This design was run with modified .lib files in place of the original ASAP7 PDK's. Gate delays, capacitances and power were changed (see the excerpt below), so these are not the results of the original ASAP7. The PDK's .lef, .gds and wire RC files are unchanged.

## config.mk

```make
export PLATFORM = asap7
export DESIGN_NAME = vector_merge_sequencer
export DESIGN_NICKNAME = d
export VERILOG_FILES = /design/src/rtl/vector_merge_sequencer.sv
export SDC_FILE = /design/constraint.sdc
export NUM_CORES = 2
export LEC_CHECK = 0
export ABC_AREA = 1
export BUFFER_PORTS_ARGS = -buffer_cell BUFx2_ASAP7_75t_R
export CAP_MARGIN = 40
export CORE_AREA = 1 1 45.1 45.3
export CORNER = TC
export CTS_CLUSTER_SIZE = 28
export DETAILED_ROUTE_END_ITERATION = 16
export DIE_AREA = 0 0 46.1 46.3
export PLACE_DENSITY = 0.71
export SETUP_SLACK_MARGIN = 5.0
export SLEW_MARGIN = 20
export SYNTH_ARGS = -nofsm -noshare
export SYNTH_HDL_FRONTEND = slang
export SYNTH_SLANG_ARGS = --single-unit
export TC_NLDM_LIB_FILES = /design/modified/asap7sc7p5t_AO_RVT_TT_nldm_211120.lib /design/modified/asap7sc7p5t_INVBUF_RVT_TT_nldm_220122.lib /design/modified/asap7sc7p5t_OA_RVT_TT_nldm_211120.lib /design/modified/asap7sc7p5t_SIMPLE_RVT_TT_nldm_211120.lib /design/modified/asap7sc7p5t_SEQ_RVT_TT_nldm_220123.lib
```

## constraint.sdc

```tcl
# times in ps, capacitances in fF
create_clock -name clock -period 382 [get_ports clock]
set_input_delay 76.4 -clock clock [delete_from_list [all_inputs] [get_ports clock]]
set_output_delay 76.4 -clock clock [all_outputs]
set_load 5 [all_outputs]
```

## src/rtl/vector_merge_sequencer.sv

```systemverilog
// Purpose: vmerge/vmv over a VLEN-wide register, producing one ELEN-bit beat of vd per cycle.
// Latency: out_valid rises BEATS+1 cycles after the accept edge (1 cycle when vl=0); one op in flight.
// Backpressure: the result is held in DONE until out_ready; in_ready stays low from accept until after the handoff.
// Ports:
//   clock, reset_n         - rising-edge clock, asynchronous active-low reset
//   in_valid / in_ready    - request handshake; all operands are captured on the accept edge
//   sew, vl, vm, op_sel    - element width, active length, mask enable, source select (vv/vx/vi)
//   vs2, vs1, scalar, simm5- false-select operand and the three true-select sources
//   v0, vd_old             - mask register and prior destination (tail source)
//   out_valid / out_ready  - result handshake; vd is the completed destination register
// VLEN and ELEN are expected to be powers of two with VLEN > ELEN.
module vector_merge_sequencer #(
  parameter int VLEN          = 256,
  parameter int ELEN          = 64,
  parameter bit TAIL_AGNOSTIC = 1'b0
) (
  input  logic                    clock,
  input  logic                    reset_n,
  input  logic                    in_valid,
  output logic                    in_ready,
  input  logic [1:0]              sew,
  input  logic [$clog2(VLEN/8):0] vl,
  input  logic                    vm,
  input  logic [1:0]              op_sel,
  input  logic [VLEN-1:0]         vs2,
  input  logic [VLEN-1:0]         vs1,
  input  logic [ELEN-1:0]         scalar,
  input  logic [4:0]              simm5,
  input  logic [VLEN-1:0]         v0,
  input  logic [VLEN-1:0]         vd_old,
  output logic                    out_valid,
  input  logic                    out_ready,
  output logic [VLEN-1:0]         vd
);

  localparam int BEATS = VLEN / ELEN;
  localparam int VB    = VLEN / 8;       // bytes per register
  localparam int BPB   = ELEN / 8;       // bytes per beat
  localparam int VLW   = $clog2(VB) + 1; // vl width
  localparam int GBW   = $clog2(VB);     // byte index / element index width
  localparam int BPW   = $clog2(BPB);    // byte-within-beat index width
  localparam int BIW   = $clog2(BEATS);  // beat index width
  localparam int BW    = BIW + 1;        // beat counter also reaches BEATS
  localparam int AW    = $clog2(VLEN);   // bit index into a register
  localparam int EW    = $clog2(ELEN);   // bit index into a beat

  localparam logic [VLW-1:0] VB_L    = VLW'(VB);
  localparam logic [BW-1:0]  BEATS_L = BW'(BEATS);

  typedef enum logic [1:0] {
    IDLE = 2'd0,
    BUSY = 2'd1,
    DONE = 2'd2
  } state_e;

  state_e            state_q, state_d;
  logic [BW-1:0]     beat_q, beat_d;
  logic [1:0]        sew_q, sew_d;
  logic [VLW-1:0]    vl_q, vl_d;
  logic              vm_q, vm_d;
  logic [1:0]        op_sel_q, op_sel_d;
  logic [VLEN-1:0]   vs2_q, vs2_d;
  logic [VLEN-1:0]   vs1_q, vs1_d;
  logic [ELEN-1:0]   scalar_q, scalar_d;
  logic [4:0]        simm5_q, simm5_d;
  logic [VLEN-1:0]   v0_q, v0_d;
  logic [VLEN-1:0]   vd_old_q, vd_old_d;
  logic [VLEN-1:0]   vd_q, vd_d;

  logic [VLW-1:0]    vlmax_in;
  logic [BIW-1:0]    beat_idx;
  logic [GBW-1:0]    beat_base;
  logic [BPW-1:0]    elem_mask;
  logic [ELEN-1:0]   beat_res;
  logic [GBW-1:0]    gb;
  logic [GBW-1:0]    e_idx;
  logic [BPW-1:0]    jb;
  logic [7:0]        src_b;

  // VLMAX = VLEN/SEW elements = register bytes >> sew.
  assign vlmax_in  = VB_L >> sew;
  assign beat_idx  = beat_q[BIW-1:0];
  assign beat_base = {beat_idx, {BPW{1'b0}}};
  // Low 'sew' bits set: selects the byte position inside one element.
  assign elem_mask = ~({BPW{1'b1}} << sew_q);

  // ---------------- state register ----------------
  always_ff @(posedge clock or negedge reset_n) begin
    if (!reset_n) begin
      state_q  <= IDLE;
      beat_q   <= '0;
      sew_q    <= '0;
      vl_q     <= '0;
      vm_q     <= 1'b0;
      op_sel_q <= '0;
      vs2_q    <= '0;
      vs1_q    <= '0;
      scalar_q <= '0;
      simm5_q  <= '0;
      v0_q     <= '0;
      vd_old_q <= '0;
      vd_q     <= '0;
    end else begin
      state_q  <= state_d;
      beat_q   <= beat_d;
      sew_q    <= sew_d;
      vl_q     <= vl_d;
      vm_q     <= vm_d;
      op_sel_q <= op_sel_d;
      vs2_q    <= vs2_d;
      vs1_q    <= vs1_d;
      scalar_q <= scalar_d;
      simm5_q  <= simm5_d;
      v0_q     <= v0_d;
      vd_old_q <= vd_old_d;
      vd_q     <= vd_d;
    end
  end

  // ---------------- next-state logic ----------------
  // BUSY spends one cycle per beat plus a final cycle with beat == BEATS
  // before DONE; a zero vl skips the beats entirely.
  always_comb begin
    state_d = state_q;
    unique case (state_q)
      IDLE: if (in_valid) state_d = BUSY;
      BUSY: if ((vl_q == '0) || (beat_q == BEATS_L)) state_d = DONE;
      DONE: if (out_ready) state_d = IDLE;
      default: state_d = IDLE;
    endcase
  end

  // ---------------- outputs ----------------
  always_comb begin
    in_ready  = (state_q == IDLE);
    out_valid = (state_q == DONE);
    vd        = vd_q;
  end

  // ---------------- one beat of merge results ----------------
  // Works byte by byte: the global byte index shifted right by sew is the
  // element number, so every SEW is handled by the same loop.
  always_comb begin
    beat_res = '0;
    gb       = '0;
    e_idx    = '0;
    jb       = '0;
    src_b    = '0;
    for (int b = 0; b < BPB; b++) begin
      gb    = beat_base | GBW'(b);
      e_idx = gb >> sew_q;
      jb    = BPW'(b) & elem_mask;
      case (op_sel_q)
        2'b01:   src_b = scalar_q[{jb, 3'b000} +: 8];
        // simm5 sign-extended: low byte carries the value, upper bytes the sign.
        2'b10:   src_b = (jb == '0) ? {{3{simm5_q[4]}}, simm5_q} : {8{simm5_q[4]}};
        default: src_b = vs1_q[{gb, 3'b000} +: 8];
      endcase
      if ({1'b0, e_idx} < vl_q) begin
        beat_res[b*8 +: 8] = (vm_q || v0_q[{{(AW-GBW){1'b0}}, e_idx}]) ?
                             src_b : vs2_q[{gb, 3'b000} +: 8];
      end else begin
        beat_res[b*8 +: 8] = TAIL_AGNOSTIC ? 8'hFF : vd_old_q[{gb, 3'b000} +: 8];
      end
    end
  end

  // ---------------- capture and datapath ----------------
  always_comb begin
    beat_d   = beat_q;
    sew_d    = sew_q;
    vl_d     = vl_q;
    vm_d     = vm_q;
    op_sel_d = op_sel_q;
    vs2_d    = vs2_q;
    vs1_d    = vs1_q;
    scalar_d = scalar_q;
    simm5_d  = simm5_q;
    v0_d     = v0_q;
    vd_old_d = vd_old_q;
    vd_d     = vd_q;
    if ((state_q == IDLE) && in_valid) begin
      beat_d   = '0;
      sew_d    = sew;
      vl_d     = (vl > vlmax_in) ? vlmax_in : vl;
      vm_d     = vm;
      op_sel_d = op_sel;
      vs2_d    = vs2;
      vs1_d    = vs1;
      scalar_d = scalar;
      simm5_d  = simm5;
      v0_d     = v0;
      vd_old_d = vd_old;
    end else if (state_q == BUSY) begin
      if (vl_q == '0) begin
        // Zero length leaves the destination untouched, even when tail-agnostic.
        vd_d = vd_old_q;
      end else if (beat_q != BEATS_L) begin
        vd_d[{beat_idx, {EW{1'b0}}} +: ELEN] = beat_res;
        beat_d = beat_q + 1'b1;
      end
    end
  end

endmodule
```

## asap7_excerpts/config.mk

```make
# Excerpt of asap7/config.mk
# A value set with ?= is a default, which the design's own settings replace.
export DONT_USE_CELLS          = *x1p*_ASAP7* *xp*_ASAP7*
export DONT_USE_CELLS          += SDF* ICG*
export MIN_ROUTING_LAYER       ?= M2
export MIN_CLK_ROUTING_LAYER   ?= M4
export MAX_ROUTING_LAYER       ?= M7
```

## asap7_excerpts/tech.lef

```lef
# Excerpt of asap7/lef/asap7_tech_1x_201209.lef
LAYER M1
  TYPE ROUTING ;
  DIRECTION VERTICAL ;
  PITCH 0.036 ;
  WIDTH 0.018 ;
END M1
LAYER M2
  TYPE ROUTING ;
  DIRECTION HORIZONTAL ;
  WIDTH 0.018 ;
  PITCH 0.045 0.036 ;
END M2
LAYER M3
  TYPE ROUTING ;
  DIRECTION VERTICAL ;
  PITCH 0.036 ;
  WIDTH 0.018 ;
END M3
LAYER M4
  TYPE ROUTING ;
  DIRECTION HORIZONTAL ;
  PITCH 0.048 ;
  WIDTH 0.024 ;
END M4
LAYER M5
  TYPE ROUTING ;
  DIRECTION VERTICAL ;
  PITCH 0.048 ;
  WIDTH 0.024 ;
END M5
LAYER M6
  TYPE ROUTING ;
  DIRECTION HORIZONTAL ;
  PITCH 0.064 ;
  WIDTH 0.032 ;
END M6
LAYER M7
  TYPE ROUTING ;
  DIRECTION VERTICAL ;
  PITCH 0.064 ;
  WIDTH 0.032 ;
  TYPE ROUTING ;
  DIRECTION VERTICAL ;
END M7
# Excerpt of asap7/lef/asap7sc7p5t_28_R_1x_220121a.lef
SITE asap7sc7p5t
  CLASS CORE ;
  SIZE 0.054 BY 0.270 ;
END asap7sc7p5t
```

## asap7_excerpts/setRC.tcl

```tcl
# Excerpt of asap7/setRC.tcl
# kohm/um and fF/um, for estimates until the routed wires are extracted.
set_layer_rc -layer M2 -resistance 4.62311E-02 -capacitance 1.84542E-01
set_layer_rc -layer M3 -resistance 3.63251E-02 -capacitance 1.53955E-01
set_layer_rc -layer M4 -resistance 2.03083E-02 -capacitance 1.89434E-01
set_layer_rc -layer M5 -resistance 1.93005E-02 -capacitance 1.71593E-01
set_layer_rc -layer M6 -resistance 1.18619E-02 -capacitance 1.76146E-01
set_layer_rc -layer M7 -resistance 1.25311E-02 -capacitance 1.47030E-01
set_wire_rc -signal -resistance 3.23151E-02 -capacitance 1.73323E-01
set_wire_rc -clock -resistance 5.13971E-02 -capacitance 1.44549E-01
```

## asap7_excerpts/modified/cells.lib

```liberty
/* modified .lib (not the original values) */
/* An excerpt, not the whole library; the values are the modified ones that the flow read. Cells:
   for some kinds of gate, the type with the most instances after synthesis. Some cells of the worst
   setup path after layout are included. Delay tables are given for some arcs of that path, cut to
   the rows and columns near its slews and loads. The other tables are samples, cut to their first
   index points. All files have the units and conditions of the first. Everything else is left out.
   */
/* /design/modified/asap7sc7p5t_AO_RVT_TT_nldm_211120.lib (modified) */
library (asap7sc7p5t_AO_RVT_TT_nldm_211120) {
  delay_model : table_lookup;
  capacitive_load_unit (1,ff);
  leakage_power_unit : "1pW";
  time_unit : "1ps";
  voltage_unit : "1V";
  nom_voltage : 0.7;
  lu_table_template (delay_template_7x7_x1) {
    variable_1 : input_net_transition;
    variable_2 : total_output_net_capacitance;
  }
  power_lut_template (power_template_7x7_x1) {
    variable_1 : input_transition_time;
    variable_2 : total_output_net_capacitance;
  }
  cell (AO21x1_ASAP7_75t_R) {
    area : 0.08748;
    leakage_power () {
      value : 110.413;
    }
    pin (Y) {
      direction : output;
      function : "(A1 * A2) + (B)";
      max_capacitance : 46.08;
      timing () {
        related_pin : "A1";
        timing_sense : positive_unate;
        timing_type : combinational;
        cell_rise (delay_template_7x7_x1) {
          index_1 ("5, 10");
          index_2 ("0.72, 1.44");
          values ( \
            "14.6408, 17.5144", \
            "15.6136, 18.4858" \
          );
        }
      }
      internal_power () {
        related_pin : "B";
        when : "(!A1 * !A2)";
        rise_power (power_template_7x7_x1) {
          index_1 ("5, 10, 20");
          index_2 ("0.72, 1.44");
          values ( \
            "0.120276, 0.1251", \
            "0.115325, 0.119877", \
            "0.110475, 0.114311" \
          );
        }
      }
    }
    pin (A1) {
      direction : input;
      capacitance : 0.600507;
    }
    pin (A2) {
      direction : input;
      capacitance : 0.615622;
    }
    pin (B) {
      direction : input;
      capacitance : 0.616396;
    }
  }
}
/* /design/modified/asap7sc7p5t_INVBUF_RVT_TT_nldm_220122.lib (modified) */
library (asap7sc7p5t_INVBUF_RVT_TT_nldm_211120) {
  lu_table_template (delay_template_7x7_x1) {
    variable_1 : input_net_transition;
    variable_2 : total_output_net_capacitance;
  }
  cell (BUFx2_ASAP7_75t_R) {
    area : 0.0729;
    leakage_power () {
      value : 107.777;
    }
    pin (Y) {
      direction : output;
      function : "A";
      max_capacitance : 92.16;
    }
    pin (A) {
      direction : input;
      capacitance : 0.603735;
    }
  }
  cell (BUFx6f_ASAP7_75t_R) {
    area : 0.1458;
    pin (Y) {
      direction : output;
      function : "A";
      max_capacitance : 184.32;
      timing () {
        related_pin : "A";
        timing_sense : positive_unate;
        timing_type : combinational;
        cell_fall (delay_template_7x7_x1) {
          index_1 ("10, 20, 40, 80");
          index_2 ("23.04, 46.08, 92.16, 184.32");
          values ( \
            "22.2103, 31.5721, 50.055, 86.9306", \
            "24.7851, 34.1332, 52.5804, 89.4564", \
            "29.3909, 38.7266, 57.2666, 94.1488", \
            "35.8505, 45.2482, 63.721, 100.556" \
          );
        }
      }
    }
    pin (A) {
      direction : input;
      capacitance : 1.35924;
    }
  }
  cell (INVx1_ASAP7_75t_R) {
    area : 0.04374;
    leakage_power () {
      value : 51.1588;
    }
    pin (Y) {
      direction : output;
      function : "!A";
      max_capacitance : 46.08;
    }
    pin (A) {
      direction : input;
      capacitance : 0.533138;
    }
  }
  cell (INVx4_ASAP7_75t_R) {
    area : 0.08748;
    pin (Y) {
      direction : output;
      function : "!A";
      max_capacitance : 184.32;
      timing () {
        related_pin : "A";
        timing_sense : negative_unate;
        timing_type : combinational;
        cell_fall (delay_template_7x7_x1) {
          index_1 ("10, 20, 40");
          index_2 ("5.76, 11.52, 23.04");
          values ( \
            "8.53745, 12.5935, 20.6812", \
            "11.2325, 15.6982, 23.8336", \
            "14.9683, 20.9765, 30.0915" \
          );
        }
      }
    }
    pin (A) {
      direction : input;
      capacitance : 2.00935;
    }
  }
}
/* /design/modified/asap7sc7p5t_OA_RVT_TT_nldm_211120.lib (modified) */
library (asap7sc7p5t_OA_RVT_TT_nldm_211120) {
  lu_table_template (delay_template_7x7_x1) {
    variable_1 : input_net_transition;
    variable_2 : total_output_net_capacitance;
  }
  cell (OAI21x1_ASAP7_75t_R) {
    area : 0.11664;
    leakage_power () {
      value : 75.6459;
    }
    pin (Y) {
      direction : output;
      function : "(!A1 * !A2) + (!B)";
      max_capacitance : 46.08;
      timing () {
        related_pin : "A1";
        timing_sense : negative_unate;
        timing_type : combinational;
        cell_rise (delay_template_7x7_x1) {
          index_1 ("5, 10, 20");
          index_2 ("0.72, 1.44");
          values ( \
            "7.23212, 9.22698", \
            "8.29402, 10.3089", \
            "10.4966, 12.6161" \
          );
        }
      }
    }
    pin (A1) {
      direction : input;
      capacitance : 1.05678;
    }
    pin (A2) {
      direction : input;
      capacitance : 0.904872;
    }
    pin (B) {
      direction : input;
      capacitance : 1.18816;
    }
  }
}
/* /design/modified/asap7sc7p5t_SIMPLE_RVT_TT_nldm_211120.lib (modified) */
library (asap7sc7p5t_SIMPLE_RVT_TT_nldm_211120) {
  lu_table_template (delay_template_7x7_x1) {
    variable_1 : input_net_transition;
    variable_2 : total_output_net_capacitance;
  }
  power_lut_template (power_template_7x7_x1) {
    variable_1 : input_transition_time;
    variable_2 : total_output_net_capacitance;
  }
  cell (AND2x2_ASAP7_75t_R) {
    area : 0.08748;
    leakage_power () {
      value : 80.8844;
    }
    pin (Y) {
      direction : output;
      function : "(A * B)";
      max_capacitance : 92.16;
      timing () {
        related_pin : "A";
        timing_sense : positive_unate;
        timing_type : combinational;
        cell_rise (delay_template_7x7_x1) {
          index_1 ("5, 10, 20");
          index_2 ("1.44, 2.88");
          values ( \
            "21.5838, 25.5638", \
            "22.9292, 26.8972", \
            "25.4934, 29.4546" \
          );
        }
      }
    }
    pin (A) {
      direction : input;
      capacitance : 0.560658;
    }
    pin (B) {
      direction : input;
      capacitance : 0.610534;
    }
  }
  cell (MAJx2_ASAP7_75t_R) {
    area : 0.13122;
    leakage_power () {
      value : 186.809;
    }
    pin (Y) {
      direction : output;
      function : "(A * B) + (A * C) + (B * C)";
      max_capacitance : 92.16;
      timing () {
        related_pin : "A";
        timing_sense : positive_unate;
        timing_type : combinational;
        cell_rise (delay_template_7x7_x1) {
          index_1 ("5, 10");
          index_2 ("1.44, 2.88, 5.76");
          values ( \
            "19.1897, 22.5949, 28.3766", \
            "20.496, 23.8944, 29.6758" \
          );
        }
      }
    }
    pin (A) {
      direction : input;
      capacitance : 0.543832;
    }
    pin (B) {
      direction : input;
      capacitance : 1.02622;
    }
    pin (C) {
      direction : input;
      capacitance : 0.872699;
    }
  }
  cell (NAND2x1_ASAP7_75t_R) {
    area : 0.08748;
    leakage_power () {
      value : 62.0401;
    }
    pin (Y) {
      direction : output;
      function : "(!A) + (!B)";
      max_capacitance : 46.08;
      timing () {
        related_pin : "B";
        timing_sense : negative_unate;
        timing_type : combinational;
        cell_rise (delay_template_7x7_x1) {
          index_1 ("80, 160, 320");
          index_2 ("0.72, 1.44, 2.88");
          values ( \
            "31.8816, 40.5194, 53.7055", \
            "44.215, 55.8246, 73.9496", \
            "62.7285, 77.8388, 102.993" \
          );
        }
      }
    }
    pin (A) {
      direction : input;
      capacitance : 1.18822;
    }
    pin (B) {
      direction : input;
      capacitance : 1.1884;
    }
  }
  cell (NOR2x1_ASAP7_75t_R) {
    area : 0.08748;
    leakage_power () {
      value : 84.5247;
    }
    pin (Y) {
      direction : output;
      function : "(!A * !B)";
      max_capacitance : 46.08;
      timing () {
        related_pin : "A";
        timing_sense : negative_unate;
        timing_type : combinational;
        cell_rise (delay_template_7x7_x1) {
          index_1 ("10, 20, 40");
          index_2 ("0.72, 1.44, 2.88");
          values ( \
            "9.60001, 12.1172, 17.0628", \
            "11.7251, 14.526, 19.4982", \
            "14.5588, 17.9328, 23.7953" \
          );
        }
      }
      internal_power () {
        related_pin : "B";
        rise_power (power_template_7x7_x1) {
          index_1 ("5, 10");
          index_2 ("0.72, 1.44");
          values ( \
            "0.33756, 0.344175", \
            "0.326858, 0.337037" \
          );
        }
      }
    }
    pin (A) {
      direction : input;
      capacitance : 0.89121;
    }
    pin (B) {
      direction : input;
      capacitance : 0.90529;
    }
  }
  cell (OR2x2_ASAP7_75t_R) {
    area : 0.08748;
    leakage_power () {
      value : 99.1228;
    }
    pin (Y) {
      direction : output;
      function : "(A) + (B)";
      max_capacitance : 92.16;
    }
    pin (A) {
      direction : input;
      capacitance : 0.511784;
    }
    pin (B) {
      direction : input;
      capacitance : 0.525972;
    }
  }
  cell (OR4x1_ASAP7_75t_R) {
    area : 0.10206;
    pin (Y) {
      direction : output;
      function : "(A) + (B) + (C) + (D)";
      max_capacitance : 46.08;
      timing () {
        related_pin : "C";
        timing_sense : positive_unate;
        timing_type : combinational;
        cell_fall (delay_template_7x7_x1) {
          index_1 ("10, 20, 40");
          index_2 ("0.72, 1.44");
          values ( \
            "47.7585, 53.0097", \
            "50.3664, 55.6372", \
            "55.3436, 60.5975" \
          );
        }
      }
    }
    pin (A) {
      direction : input;
      capacitance : 0.602137;
    }
    pin (B) {
      direction : input;
      capacitance : 0.557374;
    }
    pin (C) {
      direction : input;
      capacitance : 0.553255;
    }
    pin (D) {
      direction : input;
      capacitance : 0.572904;
    }
  }
  cell (TIEHIx1_ASAP7_75t_R) {
    area : 0.04374;
    leakage_power () {
      value : 0.964516;
    }
    pin (H) {
      direction : output;
      function : "1";
    }
  }
  cell (XOR2x2_ASAP7_75t_R) {
    area : 0.16038;
    leakage_power () {
      value : 138.791;
    }
    pin (Y) {
      direction : output;
      function : "(A * !B) + (!A * B)";
      max_capacitance : 92.16;
      timing () {
        related_pin : "A";
        timing_sense : positive_unate;
        timing_type : combinational;
        when : "!B";
        cell_rise (delay_template_7x7_x1) {
          index_1 ("5, 10, 20");
          index_2 ("1.44, 2.88, 5.76");
          values ( \
            "15.9022, 18.5991, 23.2212", \
            "16.7349, 19.43, 24.052", \
            "18.279, 20.9615, 25.5675" \
          );
        }
      }
    }
    pin (A) {
      direction : input;
      capacitance : 0.782711;
    }
    pin (B) {
      direction : input;
      capacitance : 0.826226;
    }
  }
}
/* /design/modified/asap7sc7p5t_SEQ_RVT_TT_nldm_220123.lib (modified) */
library (asap7sc7p5t_SEQ_RVT_TT_nldm_220123) {
  lu_table_template (delay_template_7x7) {
    variable_1 : input_net_transition;
    variable_2 : total_output_net_capacitance;
  }
  power_lut_template (passive_power_template_7x1) {
    variable_1 : input_transition_time;
  }
  cell (DFFASRHQNx1_ASAP7_75t_R) {
    area : 0.37908;
    leakage_power () {
      value : 167.362;
    }
    pin (QN) {
      direction : output;
      function : "IQN";
      max_capacitance : 46.08;
      timing () {
        related_pin : "CLK";
        timing_sense : non_unate;
        timing_type : rising_edge;
        cell_rise (delay_template_7x7) {
          index_1 ("10, 20");
          index_2 ("0.72, 1.44, 2.88, 5.76");
          values ( \
            "53.0107, 58.1956, 66.7304, 80.8384", \
            "56.3661, 61.5683, 70.0939, 84.197" \
          );
        }
      }
    }
    pin (CLK) {
      direction : input;
      capacitance : 0.527705;
      internal_power () {
        when : "(!D * !RESETN * !SETN * !QN)";
        rise_power (passive_power_template_7x1) {
          index_1 ("5, 10, 20");
          values ( \
            "0.453924, 0.448984, 0.440688" \
          );
        }
      }
    }
    pin (D) {
      direction : input;
      capacitance : 0.640314;
    }
    pin (RESETN) {
      direction : input;
      capacitance : 0.843361;
    }
    pin (SETN) {
      direction : input;
      capacitance : 1.23057;
    }
    ff (IQN,IQNN) {
      clear : "!SETN";
      clocked_on : "CLK";
      next_state : "!D";
      preset : "!RESETN";
    }
  }
}
```

Results with the modified .lib:
==> Use of the excerpt's cells after synthesis <==
{ "synth_cells_by_type": {"columns": ["cell", "count", "area_um2"], "rows": [
  ["NOR2x1", 1213, 106.113],
  ["DFFASRHQNx1", 1141, 432.530],
  ["AO21x1", 1132, 99.027],
  ["INVx1", 770, 33.680],
  ["OAI21x1", 505, 58.903],
  ["BUFx2", 409, 29.816],
  ["NAND2x1", 252, 22.045],
  ["AND2x2", 25, 2.187],
  ["BUFx6f", 9, 1.312],
  ["INVx4", 5, 0.437],
  ["MAJx2", 3, 0.394],
  ["OR2x2", 3, 0.262],
  ["XOR2x2", 2, 0.321],
  ["OR4x1", 1, 0.102],
  ["TIEHIx1", 1, 0.044],
  ["types not in the excerpt (24)", 1138, 135.332],
  ["all cells", 6609, 922.506]
]} }

==> Worst setup path after layout, arc by arc <==
Extracted parasitics: loads include the wires, and delays are computed at the effective capacitance, not at the whole load.
{ "layout_path_start": {"path_type": "reg-to-reg", "launch_clk_at_ps": 71.6} }
{ "layout_path_arcs": {"columns": ["cell", "pins", "edges", "wire_delay_in_ps", "input_transition_ps", "fanout", "load_fF", "arc_delay_ps", "out_arrival_ps"], "rows": [
  ["DFFASRHQNx1", "CLK -> QN", "rise -> rise", 0.0, 13.1, 2, 1.80, 61.3, 132.9],
  ["INVx1", "A -> Y", "rise -> fall", 0.2, 29.9, 3, 3.41, 19.7, 152.8],
  ["OR4x1", "C -> Y", "fall -> fall", 0.2, 25.8, 1, 1.18, 55.2, 208.1],
  ["NOR2x1", "B -> Y", "fall -> rise", 0.1, 22.4, 2, 2.45, 17.8, 226.0],
  ["BUFx3", "A -> Y", "rise -> rise", 0.2, 24.5, 14, 14.73, 27.2, 253.4],
  ["NOR2x1", "B -> Y", "rise -> fall", 4.2, 39.4, 1, 0.91, 14.2, 271.8],
  ["NOR2x1", "A -> Y", "fall -> rise", 0.0, 23.2, 2, 2.79, 19.8, 291.6],
  ["INVx4", "A -> Y", "rise -> fall", 0.1, 26.9, 11, 18.52, 19.7, 311.5],
  ["BUFx6f", "A -> Y", "fall -> fall", 1.8, 35.9, 39, 50.05, 24.3, 337.6],
  ["NAND2x1", "B -> Y", "fall -> rise", 36.4, 118.8, 1, 0.69, 37.5, 411.4],
  ["INVx1", "A -> Y", "rise -> fall", 0.1, 40.0, 1, 1.06, 13.3, 424.7],
  ["NOR2x1", "A -> Y", "fall -> rise", 0.1, 14.4, 1, 0.70, 10.5, 435.3]
]} }
{ "layout_capture": {"arrival_time_ps": 435.3, "t_required_ps": 435.5, "setup_slack_ps": 0.2} }

Results with the modified .lib:
==> results.ini <==
[logic_synthesis]
syn_avg_cell_area_um2 = 0.1396
yosysMostFrequentCell = NOR2x1
synth_cell_types = 39
yosys.area.top_type = DFFASRHQNx1
synth_top_area_share = 0.4689
seq_area_frac_synth = 0.4689
syn_inst = 6609
syn-cell-area_um2 = 922.5
ys_ff_latch = 1141
async_flop_share = 1.000
synth_ff_type = DFFASRHQNx1
synthTopCellsByArea = DFFASRHQNx1, NOR2x1, AO21x1, OAI21x1, OA21x2
yosys-top-cells-count = NOR2x1, DFFASRHQNx1, AO21x1
ys_warn_count = 1

[route]
drc = 0
vias_per_cell = 7.823
drt_first_pass_iters = 7
routed_wl_um = 32810
num_vias = 75370
detail-route-antenna-nets = 0
routedWlPerCell_um = 3.405
drt_first_iter_violations = 2365

[cts]
cts_tree = built
clock-sinks = 1141
cts_buffers = 59
clock_latency_ps = 81
clockBufferDepth = 3
cts_root_buf = BUFx16f
h-tree-depth = 2
cts.clk_slew.worst_paths_ps = 25

[timing]
slew_violations = 10
whs_ps = 8.979
fin_crit_sh = 0.9994
finClkSkew_ps = 15.90
hold_viol = 0
finalSetupViolCount = 0
rsz0062_at_grt = true
min_period_ps = 381.8
slew_headroom = -0.01415
final.setup.tns_ps = 0
timing.fmax_mhz = 2619
tightestPinTransition_ps = 324.5

[global_routing]
grt_max_degree = 137
grt.total_usage = 0.1781
grt_pass1_vias = 64330
grt_pass1_wl_um = 44930
overflow = 0

[power]
ir_drop_mv = 13.05
clockPowerShare = 0.133
switchingPower_w = 0.01344
cellPowerDensity_nw_per_um2 = 31950
power_frac_seq = 0.330
total_power_w = 0.03618
netSwitchingFraction = 0.3715
internal_power_w = 0.02274
power.leakage_nw = 559.6
share_comb_of_total_power = 0.537

[worst_setup_path]
critPathTopFamily = simple AND/OR/NAND/NOR gates
ff2ff_path_depth = 11
cp_num_buf_inv = 5
crit_path_end_kind = register
worstPathRequired_ps = 436
critical_path.cell_chain = INVx1 -> OR4x1 -> NOR2x1 -> BUFx3 -> NOR2x1 -> NOR2x1 -> INVx4 -> BUFx6f -> NAND2x1 -> INVx1 -> NOR2x1
worst_ep_arrival_time_ps = 435
start_kind = register
r2r_start = vl_q[3]
r2r_slack_ps = 0.2
cp_max_fo = 39
critPathSlowestCell = DFFASRHQNx1
crit_type = register to register
reg2reg_to = vd[189]
cp_common_cell = NOR2x1
max_stage_delay_ps = 61

[floorplan]
dieHeight_um = 46.30
die_area_um2 = 2134
coreArea_um2 = 1939
io_pins = 1366
die_width_um = 46.10
rows = 163
initial_utilization = 0.4757

[placed_design]
port_buffers = 1141
hpwl_um = 25480
gp_congestion = 0.6413

[final_layout]
final_nets = 10290
antenna_cells = 0
fillCellCount = 9998
syn_to_final_growth_pct = 22.76
final_layout_size_suffix_gt1_frac = 0.2828
utilization = 0.5840

[outcome]
run_status = finished with violations
violations = max-slew violations

[hold_path]
holdPathStages = 2
hold_path_class = input pin to register
hold_start = vd_old[188]
min_to = vd_old_q[188]

[flow_run]
max_cap_viol_count = 0

## routing by layer
metal	GRT usage	wire, µm	part of all wire	vias to the layer above
M6	0	6	0.00018	0
M1	-	-	-	25640
M3	0.3304	14640	0.45	7611
M2	0.4142	10240	0.31	41300
M7	0	0	0	-
M4	0.09513	6520	0.20	808
M5	0.04685	1404	0.043	12
## cells by family (layout without fill, tap and decap cells)
family	after synthesis	in the layout	synth area share
AO/OA/AOI/OAI	2616	2616	0.2991
XOR/XNOR	2	2	0.0003477
adder cells (fa/ha/maj)	3	3	0.0004267
buffers and inverters	1268	2746	0.07694
flip-flops	1141	1141	0.4689
other	1	1141	0.00004741
AND/OR/NAND/NOR	1578	1578	0.1543
## through the flow
step           cell area, µm²  setup slack [ps]  std cells
4_1_cts                  1124             2.765       9581
3_5_place_dp             1064          -0.03408       9107
3_3_place_gp             1064             4.542       9106
6_report                 1132            0.2119       9635
2_1_floorplan           972.4             14.61       7749
5_1_grt                  1132            -3.252       9635
## cell type report
| type | instances | area (µm²) | share of cell area |
|---|---|---|---|
| flip-flops and latches | 1141 | 432.5 | 0.3819 |
| clock inverters | 40 | 5.336 | 0.004712 |
| inverters | 816 | 37.49 | 0.03310 |
| repair buffers | 1822 | 147.0 | 0.1298 |
| tie cells | 1141 | 49.91 | 0.04407 |
| repair inverters | 1 | 0.07290 | 0.00006437 |
| well taps | 408 | 11.90 | 0.01051 |
| multi-input cells | 4199 | 420.5 | 0.3713 |
| clock buffers | 67 | 27.79 | 0.02454 |
## state kept, by name, indices dropped and copies added (netlist names), 3 cells and up
name	flops
simm5_q	5
v0_q	32
vl_q	6
beat_q	3
scalar_q	64
vs2_q	256
vd_old_q	256
vs1_q	256
vd	256
## layout by cell type, fill, tap and decap left out, types with 4 or more instances in the layout
cell type       n
AND2x2         25
AND3x1         17
AO21x1       1131
AO221x1         4
AO22x1         61
AOI211x1        4
AOI21x1       286
BUFx10         12
BUFx16f        14
BUFx2        1499
BUFx24         58
BUFx3         198
BUFx6f        100
DFFASRHQNx1  1141
INVx1         759
INVx2          44
INVx3          17
INVx4          21
INVx5           6
NAND2x1       249
NAND2x2         4
NAND3x1         4
NAND3x2         4
NOR2x1       1203
NOR2x2         25
NOR3x1         37
OA211x2        14
OA21x2        355
OA221x2         4
OA22x2        180
OAI21x1       505
OAI22x1        66
TIEHIx1      1141
## worst reg2reg max path: stages, from the launching register on
cell and delay [ps]:
DFFASRHQNx1 61, INVx1 20, OR4x1 55, NOR2x1 18, BUFx3 27, NOR2x1 18, NOR2x1 20, INVx4 20
BUFx6f 26, NAND2x1 74, INVx1 13, NOR2x1 11
## worst max path at each step
stage                         start      end  slack, ps  cells past startpoint
after floorplan           beat_q[1]  vd[200]         15                     14
after global placement     sew_q[1]   vd[47]          5                     17
after detailed placement  beat_q[0]  vd[116]      -0.03                     15
after CTS                  sew_q[1]   vd[47]          3                     17
after global routing        vl_q[3]  vd[191]         -3                     11
final                       vl_q[3]  vd[189]        0.2                     11
## what timing repair did
| action | in CTS | in global routing |
|---|---|---|
| resized for setup | 4 | 74 |
| hold endpoints to repair | 367 | 0 |
| cloned | 0 | 2 |
| endpoints found under the setup margin | 153 | 256 |
| hold buffers | 359 | 0 |
| setup buffers | 8 | 51 |
| pin swaps | 4 | 24 |
## power by group through the flow
stage	sequential (W)	combinational, W	clock [W]
final	0.0120	0.0194	0.00482
after global routing	0.0120	0.0200	0.00491
after global placement	0.0120	0.0183	0
after CTS	0.0119	0.0187	0.00481
after detailed placement	0.0120	0.0184	0
after floorplan	0.0118	0.0145	0
Note: power is estimated with default switching activity, not from simulation.
